$ cat src/rtl/line_buffer_ctrl.sv
// Frame sequencer for the 3x3 line buffer: adds the zero border around an IMG_W x IMG_W
// raster stream, drives the push strobe, and tracks which pushes complete an in-image window.
module line_buffer_ctrl #(
  parameter int IMG_W  = 224,
  parameter int DATA_W = 8
) (
  input  logic                       clk,
  input  logic                       rst,
  input  logic                       start,
  input  logic [DATA_W-1:0]          in_data,
  input  logic                       in_valid,
  output logic                       in_ready,
  output logic                       lb_shift,
  output logic [DATA_W-1:0]          lb_pixel,
  output logic                       win_valid,
  input  logic                       win_ready,
  output logic [$clog2(IMG_W)-1:0]   win_row,
  output logic [$clog2(IMG_W)-1:0]   win_col,
  output logic                       busy,
  output logic                       done
);

  localparam int PW = IMG_W + 2;
  localparam int CW = $clog2(PW);
  localparam int OW = $clog2(IMG_W);
  localparam logic [CW-1:0] LAST = CW'(PW - 1);
  localparam logic [CW-1:0] TWO  = CW'(2);

  typedef enum logic [1:0] {IDLE, STREAM, FLUSH} state_t;

  state_t          state_q, state_d;
  logic [CW-1:0]   r_q, r_d, c_q, c_d;
  logic            pend_q, pend_d;
  logic [OW-1:0]   pend_row_q, pend_row_d, pend_col_q, pend_col_d;
  logic            win_valid_q, win_valid_d;
  logic [OW-1:0]   win_row_q, win_row_d, win_col_q, win_col_d;
  logic            done_q, done_d;

  logic can_go, border;

  // A push is only allowed once the window currently shown has been taken,
  // otherwise the line buffer would overwrite it.
  assign can_go = !win_valid_q || win_ready;
  assign border = (r_q == '0) || (r_q == LAST) || (c_q == '0) || (c_q == LAST);

  always_comb begin
    in_ready = 1'b0;
    lb_shift = 1'b0;
    lb_pixel = '0;
    case (state_q)
      STREAM: begin
        if (border) begin
          lb_shift = can_go;
        end else begin
          in_ready = can_go;
          lb_shift = in_valid && can_go;
          lb_pixel = in_data;
        end
      end
      FLUSH:   lb_shift = can_go;
      default: ;
    endcase
  end

  always_comb begin
    state_d     = state_q;
    r_d         = r_q;
    c_d         = c_q;
    pend_d      = pend_q;
    pend_row_d  = pend_row_q;
    pend_col_d  = pend_col_q;
    win_valid_d = win_valid_q && !win_ready;
    win_row_d   = win_row_q;
    win_col_d   = win_col_q;
    done_d      = 1'b0;

    if (state_q == IDLE && start) begin
      state_d = STREAM;
      r_d     = '0;
      c_d     = '0;
    end

    if (lb_shift) begin
      // The window completed by the previous push lands in the window registers now.
      win_valid_d = pend_q;
      if (pend_q) begin
        win_row_d = pend_row_q;
        win_col_d = pend_col_q;
      end
      if (state_q == STREAM) begin
        pend_d     = (r_q >= TWO) && (c_q >= TWO);
        pend_row_d = OW'(r_q - TWO);
        pend_col_d = OW'(c_q - TWO);
        if (r_q == LAST && c_q == LAST) begin
          state_d = FLUSH;
          r_d     = '0;
          c_d     = '0;
        end else if (c_q == LAST) begin
          c_d = '0;
          r_d = r_q + 1'b1;
        end else begin
          c_d = c_q + 1'b1;
        end
      end else begin
        pend_d  = 1'b0;
        state_d = IDLE;
        done_d  = 1'b1;
      end
    end
  end

  always_ff @(posedge clk) begin
    if (rst) begin
      state_q     <= IDLE;
      r_q         <= '0;
      c_q         <= '0;
      pend_q      <= 1'b0;
      pend_row_q  <= '0;
      pend_col_q  <= '0;
      win_valid_q <= 1'b0;
      win_row_q   <= '0;
      win_col_q   <= '0;
      done_q      <= 1'b0;
    end else begin
      state_q     <= state_d;
      r_q         <= r_d;
      c_q         <= c_d;
      pend_q      <= pend_d;
      pend_row_q  <= pend_row_d;
      pend_col_q  <= pend_col_d;
      win_valid_q <= win_valid_d;
      win_row_q   <= win_row_d;
      win_col_q   <= win_col_d;
      done_q      <= done_d;
    end
  end

  assign win_valid = win_valid_q;
  assign win_row   = win_row_q;
  assign win_col   = win_col_q;
  assign done      = done_q;
  assign busy      = (state_q != IDLE);

endmodule
$ cat config.mk
export PLATFORM = asap7
export DESIGN_NAME = line_buffer_ctrl
export DESIGN_NICKNAME = d
export VERILOG_FILES = /design/src/rtl/line_buffer_ctrl.sv
export SDC_FILE = /design/constraint.sdc
export NUM_CORES = 1
export LEC_CHECK = 0
export BUFFER_PORTS_ARGS = -buffer_cell BUFx2_ASAP7_75t_R
export CAP_MARGIN = 0
export CORE_MARGIN = 1.5
export CORE_UTILIZATION = 58
export CORNER = TC
export DETAILED_ROUTE_END_ITERATION = 10
export PLACE_DENSITY = 0.81
export SETUP_SLACK_MARGIN = 40.0
export SYNTH_ARGS = -nofsm -noshare
export SYNTH_HDL_FRONTEND = slang
export SYNTH_SLANG_ARGS = --single-unit
$ cat constraint.sdc
# times in ps, capacitances in fF
create_clock -name clk -period 470 [get_ports clk]
set_input_delay 117.5 -clock clk [delete_from_list [all_inputs] [get_ports clk]]
set_output_delay 117.5 -clock clk [all_outputs]
set_load 2 [all_outputs]
* Yosys cells after proc, flatten, opt, wreduce, memory -nomap -nowiden
Index checks and enable logic that the tools add are counted.
** Cells by class
- Add/subtract/negate cells :: 4
- Magnitude comparators :: 2
- Equality and inequality tests :: 4
- Mux-type cells :: 23
- Bitwise logic cells :: 1
- Reductions and logical operators :: 18
** Operator list (number)
- $mux W8 :: 12
- $add A8 B1 Y8 const B :: 2
- $eq A8 B8 Y1 const B :: 2
- $ge A8 B2 Y1 const B :: 2
- $logic_not A8 Y1 :: 2
- $sub A8 B2 Y8 const B :: 2
- $mux W2 :: 4
- $mux W1 :: 6
- $logic_and A1 B1 Y1 :: 5
- $logic_or A1 B1 Y1 :: 4
- $reduce_and A2 Y1 :: 2
- $eq A2 B1 Y1 const B :: 1
- $eq A2 B2 Y1 const B :: 1
- $logic_not A1 Y1 :: 2
- $logic_not A2 Y1 :: 1
- $pmux W1 S2 :: 1
- $reduce_bool A2 Y1 :: 1
- $reduce_or A2 Y1 :: 1
- $not A1 Y1 :: 1
** Storage, ports and cells
- Flip-flop bits (word level) :: 53
- Bits of input ports :: 13
- Output and inout bits :: 29

* Depth between registers and ports, before layout
Gate-level depths: netlist of run 1.
- Depth after elaboration :: 8
- Depth in mapped cells :: 9

* Worst setup path before layout of run 1
No wires, ideal clock.
- Path kind :: register to output
- Start point :: register c_q[2]
- End point :: output port lb_shift
- Arrival time :: 261.2 ps
- Required time :: 352.5 ps
- Slack :: 91.3 ps
- Cell stages (with the launch flop) :: 8
- Buffers on the path :: 3
- Path through :: DFFHQNx1 -> AND4x1 -> BUFx6f -> AND3x2 -> BUFx6f -> OR4x2 -> BUFx6f -> AO21x2
** Between the ends
- Word-level cells in the longest chain between the ends :: 5
- Elaborated cells on any way between the ends :: 6
- Classes of those cells :: eq/ne (1); mux (2); reduce/logical (3)
** RTL lines
- start, declared :: RTL line 32 : logic [CW-1:0] r_q, r_d, c_q, c_d;
- start signal, assigned :: RTL line 116 : c_q <= '0;
- start signal, assigned :: RTL line 127 : c_q <= c_d;
- $logic_not A8 Y1 :: RTL line 44 : assign border = (r_q == '0) || (r_q == LAST) || (c_q == '0) || (c_q == LAST);
- $logic_or A1 B1 Y1 :: RTL line 44
- $logic_or A1 B1 Y1 (*) :: RTL line 44
- $mux W1 (*) :: RTL line 52 : if (border) begin
- $pmux W1 S2 (*) :: RTL line 50 : case (state_q)
- end, declared :: RTL line 13 : output logic lb_shift,
Mark *: on every way between the ends. The rest lies on a longest branch, timed or not.

* Worst setup path after layout of run 1
- Start point :: register r_q[6]
- End point :: output port lb_shift
** Between the ends
- Word-level cells in the longest chain between the ends :: 6
- Elaborated cells on any way between the ends :: 7
- Classes of those cells :: eq/ne (1); mux (2); reduce/logical (4)
** RTL lines
- start, declared :: RTL line 32
- start signal, assigned :: RTL line 126 : r_q <= r_d;
- $eq A8 B8 Y1 / $logic_not A8 Y1 (equally long branches) :: RTL line 44
- $logic_or A1 B1 Y1 (*) (3 in a row) :: RTL line 44
- $mux W1 (*) :: RTL line 52
- $pmux W1 S2 (*) :: RTL line 50
Marked as above.

==> results of run 1 <==
## state kept, by name, indices dropped and copies added, names as in the netlist
name	count
state_q	2
pend_col_q	8
win_col	8
win_valid	1
pend_q	1
done	1
win_row	8
r_q	8
c_q	8
pend_row_q	8
## layout make-up
cell class	instances	area, um^2	share of cell area, %
repair buffers	74	5.876	11.91
well taps	62	1.808	3.664
multi-input cells	207	22.45	45.51
flip-flops and latches	53	15.62	31.65
clock buffers	8	1.312	2.660
inverters	52	2.274	4.610
## critical path, delay by kind of cell (launching register included)
family / cells / cell delay, ps
compound gates: 2 / 59
flops: 1 / 83
buf+inv: 1 / 23
simple gates: 2 / 79
## routing by layer
layer | GRT usage (%) | up-vias | wire [um]
M1 | - | 1294 | -
M2 | 16.03 | 1687 | 303
M3 | 14.30 | 221 | 401
M4 | 2.233 | 29 | 85
M5 | 1.910 | 0 | 24
M6 | 0 | 0 | 0
M7 | 0 | - | 0
## power groups by stage
stage	Sequential (uW)	Clock [uW]	Combinational [uW]
floorplan	145	0	17.8
global placement	145	0	20.9
detailed placement	145	0	21.1
CTS	139	99.0	21.6
global route	139	102	22.9
finish	139	98.8	21.8
## cells by family after synthesis
logic type / count (synthesis) / synth area share [%]
AOI/OAI and AO/OA: 91 / 23.96
DFF: 53 / 36.08
buffers and inverters: 82 / 12.49
xor gates and xnor gates: 8 / 2.995
and+or+nand+nor: 108 / 24.47
## cell usage in the layout (no fill, tap or decap), drive strengths merged
cell type and instances:
AO32 1, OA21 7, AO221 4, OR5 2, AND3 16, OAI22 1
NAND2 7, OAI21 2, XOR2 1, OA211 38, OR2 4, NOR2 14
OA31 2, AO33 1, INV 52, AO21 24, AO22 1, AOI21 9
DFFHQN 53, XNOR2 7, AND5 3, NAND3 2, OR3 20, BUF 82
OR4 11, AND4 14, AND2 15, AOI22 1
## repair_timing
action                     4_1_cts  5_1_grt
gates cloned                     0        0
setup endpoints to repair       10       10
pin swaps                        1        3
resized for setup               13        2
setup buffers                   22        5
## through the flow
stage                     instance area, um^2  util (%)  hold slack (ps)  instances
after floorplan                         42.84         -            64.29        342
after global placement                  45.08     63.13            71.78        421
after detailed placement                45.08     63.13            71.38        421
after CTS                               48.67     68.15            69.18        451
after global routing                    49.34     69.09            71.82        456
final                                   49.34     69.09            67.52        456
## worst max-delay path by stage
stage / start / endpoint / slack (ps) / cells past startpoint
6_report: r_q[6]$_SDFF_PP0_ / lb_shift / 47 / 5
5_1_grt: r_q[6]$_SDFF_PP0_ / lb_shift / 39 / 5
4_1_cts: r_q[3]$_SDFF_PP0_ / lb_pixel[3] / 43 / 5
3_5_place_dp: c_q[3]$_SDFF_PP0_ / lb_shift / 56 / 5
3_3_place_gp: c_q[3]$_SDFF_PP0_ / lb_shift / 58 / 5
2_1_floorplan: c_q[2]$_SDFF_PP0_ / lb_shift / 91 / 7
==> flow_metrics.tcl, run 1 <==
set metrics [dict create \
    drcViolationCount 0 \
    min_delay_path_depth 2 \
    netlist_top_cells_area "DFFHQNx1, OA211x2, INVx1" \
    antenna_left 0 \
    slew_headroom_pct 55.60 \
    power_density_nw_per_um2 5253 \
    setup_viol 0 \
    criticalPathCategory "reg -> out" \
    grt_max_degree 35 \
    critPathRequiredTime_ps 353 \
    dr.pass1.iters 4 \
    hold_viol 0 \
    clkPwrFrac_pct 38.1 \
    rrSetupSlack_ps 126 \
    rsz0062_at_grt "no" \
    totalPowerFinal_uw 259.2 \
    syn_area_um2 42.84 \
    min_to "win_row[0]$_SDFFE_PP0P_" \
    cts_tree "built" \
    crit_chain "AND4x1 -> AO22x2 -> OR4x2 -> AO21x2 -> BUFx2" \
    max_freq_mhz 2363 \
    num-fill-cells 395 \
    ys_seq_elements 53 \
    wire_per_inst_um 1.787 \
    startpoint_type "flip-flop" \
    grt_overflow 0 \
    drt_wl_total_um 815 \
    holdCritStartpoint "pend_row_q[0]$_SDFFE_PP0P_" \
    synth_most_common_cell "DFFHQNx1" \
    reg2reg_to "win_col[4]$_SDFFE_PP0P_" \
    fin_nets 406 \
    r2r_cells 5 \
    cpPeakStageDelay_ps 83 \
    p_int_uw 201.1 \
    fin_crit_sh_pct 90.03 \
    h-tree-depth 2 \
    drt_iter0_markers 162 \
    skew_ps 6.670 \
    grt_pass1_wl_um 1283 \
    die_w_um 11.59 \
    pwr-share-seq_pct 53.5 \
    p_switching_uw 58.00 \
    via_count 3231 \
    async_reset_ff_share_pct 0 \
    first_global_vias 2815 \
    seq_area_frac_synth_pct 36.08 \
    drv_slew 0 \
    ctsHoldBuffers 0 \
    switching_share_pct 22.38 \
    cp.arrival_ps 306 \
    p_leak_uw 0.05321 \
    clock_latency_ps 60 \
    hold_path.class "reg -> reg" \
    synth_cell_types 42 \
    cap_violations 0 \
    pre_cts_ws_ps 55.61 \
    timing.final.ws_setup_ps 46.84 \
    vdd_drop_max_v 0.002451 \
    yosysTopAreaCell "DFFHQNx1" \
    port_buffers 41 \
    period_needed_ps 423.2 \
    synthTopCellsByCount "DFFHQNx1, INVx1, OA211x2" \
    dieHeight_um 11.59 \
    hpwl_um 557.5 \
    synthFlopType "DFFHQNx1" \
    syn-num-nets 355 \
    synth_top_area_share_pct 36.08 \
    syn_inst 342 \
    path_clk_slew_ps 49 \
    clk_path_buf_depth 2 \
    fp.dieArea_um2 134.4 \
    ctsRootBufferMaster "BUFx2" \
    pin_count 42 \
    cts.sinks 53 \
    syn_area_per_cell_um2 0.1253 \
    via_per_inst 7.086 \
    ys_warn_count 1 \
    tightest_slew_ps 142.1 \
    cp_slowest_cell "DFFHQNx2" \
    worstReg2RegStart "state_q[1]$_SDFF_PP0_" \
    track_usage_pct 7.103 \
    rows 31 \
    layout-drive-gt1-share_pct 46.95 \
    power.share.combinational_pct 8.4 \
    routabilityCongestion 0.5284 \
    worst_setup_path_end_kind "output pin" \
    core_area_um2 71.41 \
    crit_fanout 6 \
    cts_buffers 5 \
    status "finished, final reports clean" \
    setup_tns_ps 0 \
    antennaDiodeCount 0 \
    start_util_pct 59.98 \
    syn2layout_area_growth_pct 15.18 \
]
(Power assumes the default switching activity.)
==> run 2: changes to the inputs <==
--- a/config.mk
+++ b/config.mk
@@ -7,11 +7,14 @@
 export LEC_CHECK = 0
 export BUFFER_PORTS_ARGS = -buffer_cell BUFx2_ASAP7_75t_R
 export CAP_MARGIN = 0
+export CELL_PAD_IN_SITES_DETAIL_PLACEMENT = 0
+export CELL_PAD_IN_SITES_GLOBAL_PLACEMENT = 1
 export CORE_MARGIN = 1.5
-export CORE_UTILIZATION = 58
+export CORE_UTILIZATION = 46
 export CORNER = TC
 export DETAILED_ROUTE_END_ITERATION = 10
-export PLACE_DENSITY = 0.81
+export HOLD_SLACK_MARGIN = 8.0
+export PLACE_DENSITY_LB_ADDON = 0.1
 export SETUP_SLACK_MARGIN = 40.0
 export SYNTH_ARGS = -nofsm -noshare
 export SYNTH_HDL_FRONTEND = slang
==> run 2 against run 1 <==
Against the previous run:
- design area increased by 0.50%
- die area increased by 19%
- sequential cell count unchanged
- register-to-register slack got worse by 23 ps
- fmax about the same
- global-route usage decreased by 0.36 points
- clock skew increased by 0.13 ps
- critical path type unchanged
- wire length increased by 12%
- worst hold slack improved by 2.2 ps
- core utilization decreased by 14 points
- power increased by 1.0%
- worst setup slack improved by 0.087 ps
==> flow_metrics.tcl, run 2 (synthesis results as in run 1) <==
set metrics [dict create \
    final_cell_mix "INVx1, BUFx2, DFFHQNx1" \
    clk_path_buf_depth 2 \
    p_leak_uw 0.05314 \
    cap_violations 0 \
    rrSetupSlack_ps 103 \
    drt_wl_total_um 910 \
    rows 35 \
    fin_nets 405 \
    critPathTopFamily "simple AND/OR/NAND/NOR gates" \
    hold_path.class "reg -> reg" \
    pin_count 42 \
    crit_chain "AND4x2 -> AND3x4 -> OR4x2 -> AO21x2 -> BUFx3" \
    setup_viol 0 \
    cpPeakStageDelay_ps 71 \
    rsz0062_at_grt "yes" \
    antennaDiodeCount 0 \
    startpoint_type "flip-flop" \
    worst_setup_path_end_kind "output pin" \
    drt_iter0_markers 93 \
    status "finished, final reports clean" \
    r2r_cells 5 \
    wire_per_inst_um 1.965 \
    start_util_pct 47.16 \
    setup_tns_ps 0 \
    period_needed_ps 423.1 \
    skew_ps 6.798 \
    antenna_left 0 \
    tightest_slew_ps 145.6 \
    holdCritStartpoint "pend_col_q[0]$_SDFFE_PP0P_" \
    dieHeight_um 12.65 \
    crit_fanout 11 \
    cts.sinks 53 \
    routabilityCongestion 0.5119 \
    fp.dieArea_um2 160.0 \
    vdd_drop_max_v 0.001906 \
    criticalPathCategory "reg -> out" \
    cp.arrival_ps 306 \
    clock_latency_ps 61 \
    fin_cells 463 \
    placed_cells 430 \
    hpwl_um 638.7 \
    h-tree-depth 2 \
    drcViolationCount 0 \
    track_usage_pct 6.745 \
    ctsRootBufferMaster "BUFx2" \
    max_freq_mhz 2364 \
    layout-drive-gt1-share_pct 47.58 \
    final_common_cell "INVx1" \
    critPathRequiredTime_ps 353 \
    die_w_um 12.65 \
    fin_util_pct 54.59 \
    cts_buffers 5 \
    min_delay_path_depth 2 \
    via_per_inst 6.976 \
    grt_max_degree 34 \
    drv_slew 0 \
    worstReg2RegStart "state_q[1]$_SDFF_PP0_" \
    crit_buf_inv 1 \
    fin_crit_sh_pct 90.02 \
    port_buffers 41 \
    grt_pass1_wl_um 1439 \
    first_global_vias 2902 \
    cts_tree "built" \
    via_count 3230 \
    grt_overflow 0 \
    path_clk_slew_ps 53 \
    syn2layout_area_growth_pct 15.76 \
    power_density_nw_per_um2 5282 \
    cp_slowest_cell "DFFHQNx2" \
    slew_headroom_pct 54.50 \
    hold_viol 0 \
    min_to "pend_col_q[0]$_SDFFE_PP0P_" \
    dr.pass1.iters 4 \
    core_area_um2 90.83 \
    reg2reg_to "win_col[7]$_SDFFE_PP0P_" \
]
## run 2: through the flow
| stage | power (uW) | instance area, um^2 | hold slack [ps] | worst slack [ps] |
|---|---|---|---|---|
| 5_1_grt | 267.5 | 49.59 | 71.91 | 38.73 |
| 3_5_place_dp | 166.5 | 45.40 | 69.46 | 56.80 |
| 3_3_place_gp | 166.4 | 45.40 | 69.55 | 59.14 |
| 4_1_cts | 261.8 | 48.62 | 69.18 | 31.44 |
| 2_1_floorplan | 162.6 | 42.84 | 64.29 | 91.34 |
| 6_report | 261.9 | 49.59 | 69.77 | 46.93 |
## run 2: metal layers
layer	global-route usage (%)	part of all wire, %	wire length [um]
M3	14.63	51	468
M4	1.906	7.4	67
M5	1.533	2.7	25
M6	0	0	0
M7	0	0	0
M2	14.48	38	348
## run 2: layout make-up
type                    count  area (um^2)
clock buffers               8        1.312
multi-input cells         207        22.51
inverters                  52        2.274
repair buffers             73        5.803
fillers                   505        41.25
well taps                  70        2.041
flip-flops and latches     53        15.64
## run 2: repair_timing
item                                    in CTS  in global routing
resized for setup                           12                  7
hold buffers                                 0                  0
pin swaps                                    0                  5
setup buffers                               18                  7
endpoints found under the setup margin      10                 10
## run 2: worst reg2reg max path: cells and delay by family, from the launching register on
kind / cells / stage delay [ps]
and+or+nand+nor: 2 / 127
AOI/OAI and AO/OA: 2 / 122
DFF: 1 / 81
buffers and inverters: 1 / 25
## run 2: how the worst max path moves through the flow
stage | end | from | slack (ps) | cells after the start
after global routing | lb_shift | c_q[2]$_SDFF_PP0_ | 39 | 5
after global placement | win_row[2]$_SDFFE_PP0P_ | win_ready | 59 | 6
after CTS | lb_shift | c_q[7]$_SDFF_PP0_ | 31 | 5
after detailed placement | win_col[7]$_SDFFE_PP0P_ | win_ready | 57 | 6
after floorplan | lb_shift | c_q[2]$_SDFF_PP0_ | 91 | 7
final | lb_shift | c_q[2]$_SDFF_PP0_ | 47 | 5
## run 2: power by group
group | leakage [uW] | internal [uW] | total, uW | switching (uW)
Sequential | 0.0124 | 137 | 139 | 1.77
Combinational | 0.0389 | 9.20 | 22.0 | 12.8
Clock | 0.00184 | 55.1 | 101 | 45.9
==> run 3: changes to the inputs <==
--- a/config.mk
+++ b/config.mk
@@ -9,13 +9,13 @@
 export CAP_MARGIN = 0
 export CELL_PAD_IN_SITES_DETAIL_PLACEMENT = 0
 export CELL_PAD_IN_SITES_GLOBAL_PLACEMENT = 1
-export CORE_MARGIN = 1.5
 export CORE_UTILIZATION = 46
 export CORNER = TC
 export DETAILED_ROUTE_END_ITERATION = 10
 export HOLD_SLACK_MARGIN = 8.0
 export PLACE_DENSITY_LB_ADDON = 0.1
 export SETUP_SLACK_MARGIN = 40.0
+export SKIP_LAST_GASP = 1
 export SYNTH_ARGS = -nofsm -noshare
 export SYNTH_HDL_FRONTEND = slang
 export SYNTH_SLANG_ARGS = --single-unit
==> constraint.sdc (replaced) <==
# times in ps, capacitances in fF
create_clock -name clk -period 408 [get_ports clk]
set_input_delay 102 -clock clk [delete_from_list [all_inputs] [get_ports clk]]
set_output_delay 102 -clock clk [all_outputs]
set_load 2 [all_outputs]
==> run 3 against run 2 <==
Against the previous run:
- power shrank 0.65%
- critical path type unchanged
- critical endpoint unchanged
- core utilization is 0.88 points higher
- die area down 15%
==> flow_metrics.tcl, run 3 (synthesis results as in run 1) <==
set metrics [dict create \
    p_int_uw 187.2 \
    rows 35 \
    num-fill-cells 527 \
    power.share.combinational_pct 10.2 \
    hold_path.class "reg -> reg" \
    die_w_um 11.65 \
    regArea_um2 15.53 \
    grt_pass1_wl_um 1469 \
    cpPeakStageDelay_ps 68 \
    clk_path_buf_depth 2 \
    setup_tns_ps 0 \
    vdd_drop_max_v 0.001786 \
    cap_violations 0 \
    drcViolationCount 0 \
    clkPwrFrac_pct 28.4 \
    m2Wirelength_um 376 \
    p_leak_uw 0.05556 \
    grt_max_degree 31 \
    ctsHoldBuffers 0 \
    criticalPathCategory "reg -> out" \
    fin_nets 414 \
    status "finished, final reports clean" \
    m3WireLength_um 441 \
    drt_iter0_markers 93 \
    cp_slowest_cell "DFFHQNx1" \
    max_freq_mhz 2514 \
    switching_share_pct 28.03 \
    crit_chain "BUFx3 -> AND4x1 -> AO22x2 -> OR4x2 -> AO21x2 -> BUFx3" \
    timing.final.ws_setup_ps 10.21 \
    critPathRequiredTime_ps 306 \
    cts_buffers 5 \
    first_global_vias 2967 \
    pre_cts_ws_ps 36.61 \
    hpwl_um 640.9 \
    startpoint_type "flip-flop" \
    tightest_slew_ps 135.4 \
    cts_tree "built" \
    fin_crit_sh_pct 97.50 \
    skew_ps 7.761 \
    final_cell_mix "INVx1, DFFHQNx1, BUFx3" \
    via_count 3262 \
    cts.sinks 53 \
    cp.arrival_ps 296 \
    setup_viol 0 \
    drv_slew 0 \
    track_usage_pct 8.270 \
    syn2layout_area_growth_pct 17.63 \
    period_needed_ps 397.8 \
    grt_overflow 0 \
    port_buffers 41 \
    h-tree-depth 2 \
    dr.pass1.iters 4 \
    pwr-share-seq_pct 61.4 \
    antenna_left 0 \
    totalPowerFinal_uw 260.2 \
    wire_per_inst_um 1.951 \
    final_common_cell "INVx1" \
    hold_viol 0 \
    rsz0062_at_grt "yes" \
    crit_fanout 3 \
    start_util_pct 47.16 \
    wl_m4_um 70 \
    ctsRootBufferMaster "BUFx2" \
    worst_setup_path_end_kind "output pin" \
    power_density_nw_per_um2 5164 \
    drt_wl_total_um 921 \
    slew_headroom_pct 57.67 \
    layout-drive-gt1-share_pct 46.52 \
    path_clk_slew_ps 55 \
    multi_input_area_um2 22.70 \
    p_switching_uw 72.93 \
    core_area_um2 90.83 \
    antennaDiodeCount 0 \
    dieHeight_um 11.65 \
    via_per_inst 6.911 \
    cp_common_cell "BUFx3" \
    clock_latency_ps 63 \
    pin_count 42 \
    routabilityCongestion 0.5338 \
    fp.dieArea_um2 135.7 \
]
run 3: changes by cell type in the layout (fill, tap and decap cells not counted), sizes merged:
cell	delta
AND5	+1
BUF	+5
INV	+3
run 3: final timing paths:
kind                              startpoint                         end  slack [ps]  depth (start not counted)
setup / recovery           r_q[1]$_SDFF_PP0_                    lb_shift          10                          6
hold / removal    pend_col_q[0]$_SDFFE_PP0P_  pend_col_q[0]$_SDFFE_PP0P_          65                          2
setup reg to reg           r_q[4]$_SDFF_PP0_  pend_row_q[4]$_SDFFE_PP0P_          71                          7
hold reg to reg   pend_col_q[0]$_SDFFE_PP0P_  pend_col_q[0]$_SDFFE_PP0P_          65                          2
run 3: cell type report:
| cell class | count | area share [%] |
|---|---|---|
| clock inverter | 3 | 0.6366 |
| inverter | 52 | 4.514 |
| sequential | 53 | 30.82 |
| multi-input combinational | 208 | 45.05 |
| clock buffer | 5 | 0.7234 |
| timing repair buffer | 81 | 14.21 |
| tap | 70 | 4.051 |
run 3: per-stage QoR:
stage	area [um^2]	cells	utilization (%)	hold slack, ps
after floorplan	42.84	342	-	64.29
final	50.39	472	55.47	65.04
after global routing	50.39	472	55.47	65.58
after detailed placement	46.42	441	51.11	65.91
after CTS	49.57	471	54.57	65.33
after global placement	46.42	441	51.11	65.89
run 3: per-layer routing:
layer	GRT usage, %	share of wire [%]	vias to the layer above
M1	-	-	1314
M2	19.34	41	1740
M3	16.65	48	164
M4	2.040	7.6	44
M5	2.081	3.6	0
M6	0	0	0
M7	0	0	-
run 3: critical path, delay by kind of cell, from the launching register on:
kind / cells / cell delay (ps)
flops: 1 / 68
simple gates: 2 / 62
compound gates: 2 / 56
buf+inv: 2 / 45
run 3: power groups by stage:
stage               Combinational [uW]  Clock (uW)  Sequential, uW
floorplan                         20.5           0             167
global placement                  25.3           0             167
global route                      28.0        78.1             160
finish                            26.6        73.9             160
CTS                               26.6        74.7             160
detailed placement                25.2           0             167
run 3: timing repair:
| item | 4_1_cts | 5_1_grt |
|---|---|---|
| pin swaps | 6 | 11 |
| setup endpoints to repair | 10 | 10 |
| cloned | 1 | 0 |
| gates resized for setup | 13 | 15 |
| setup buffers | 21 | 1 |
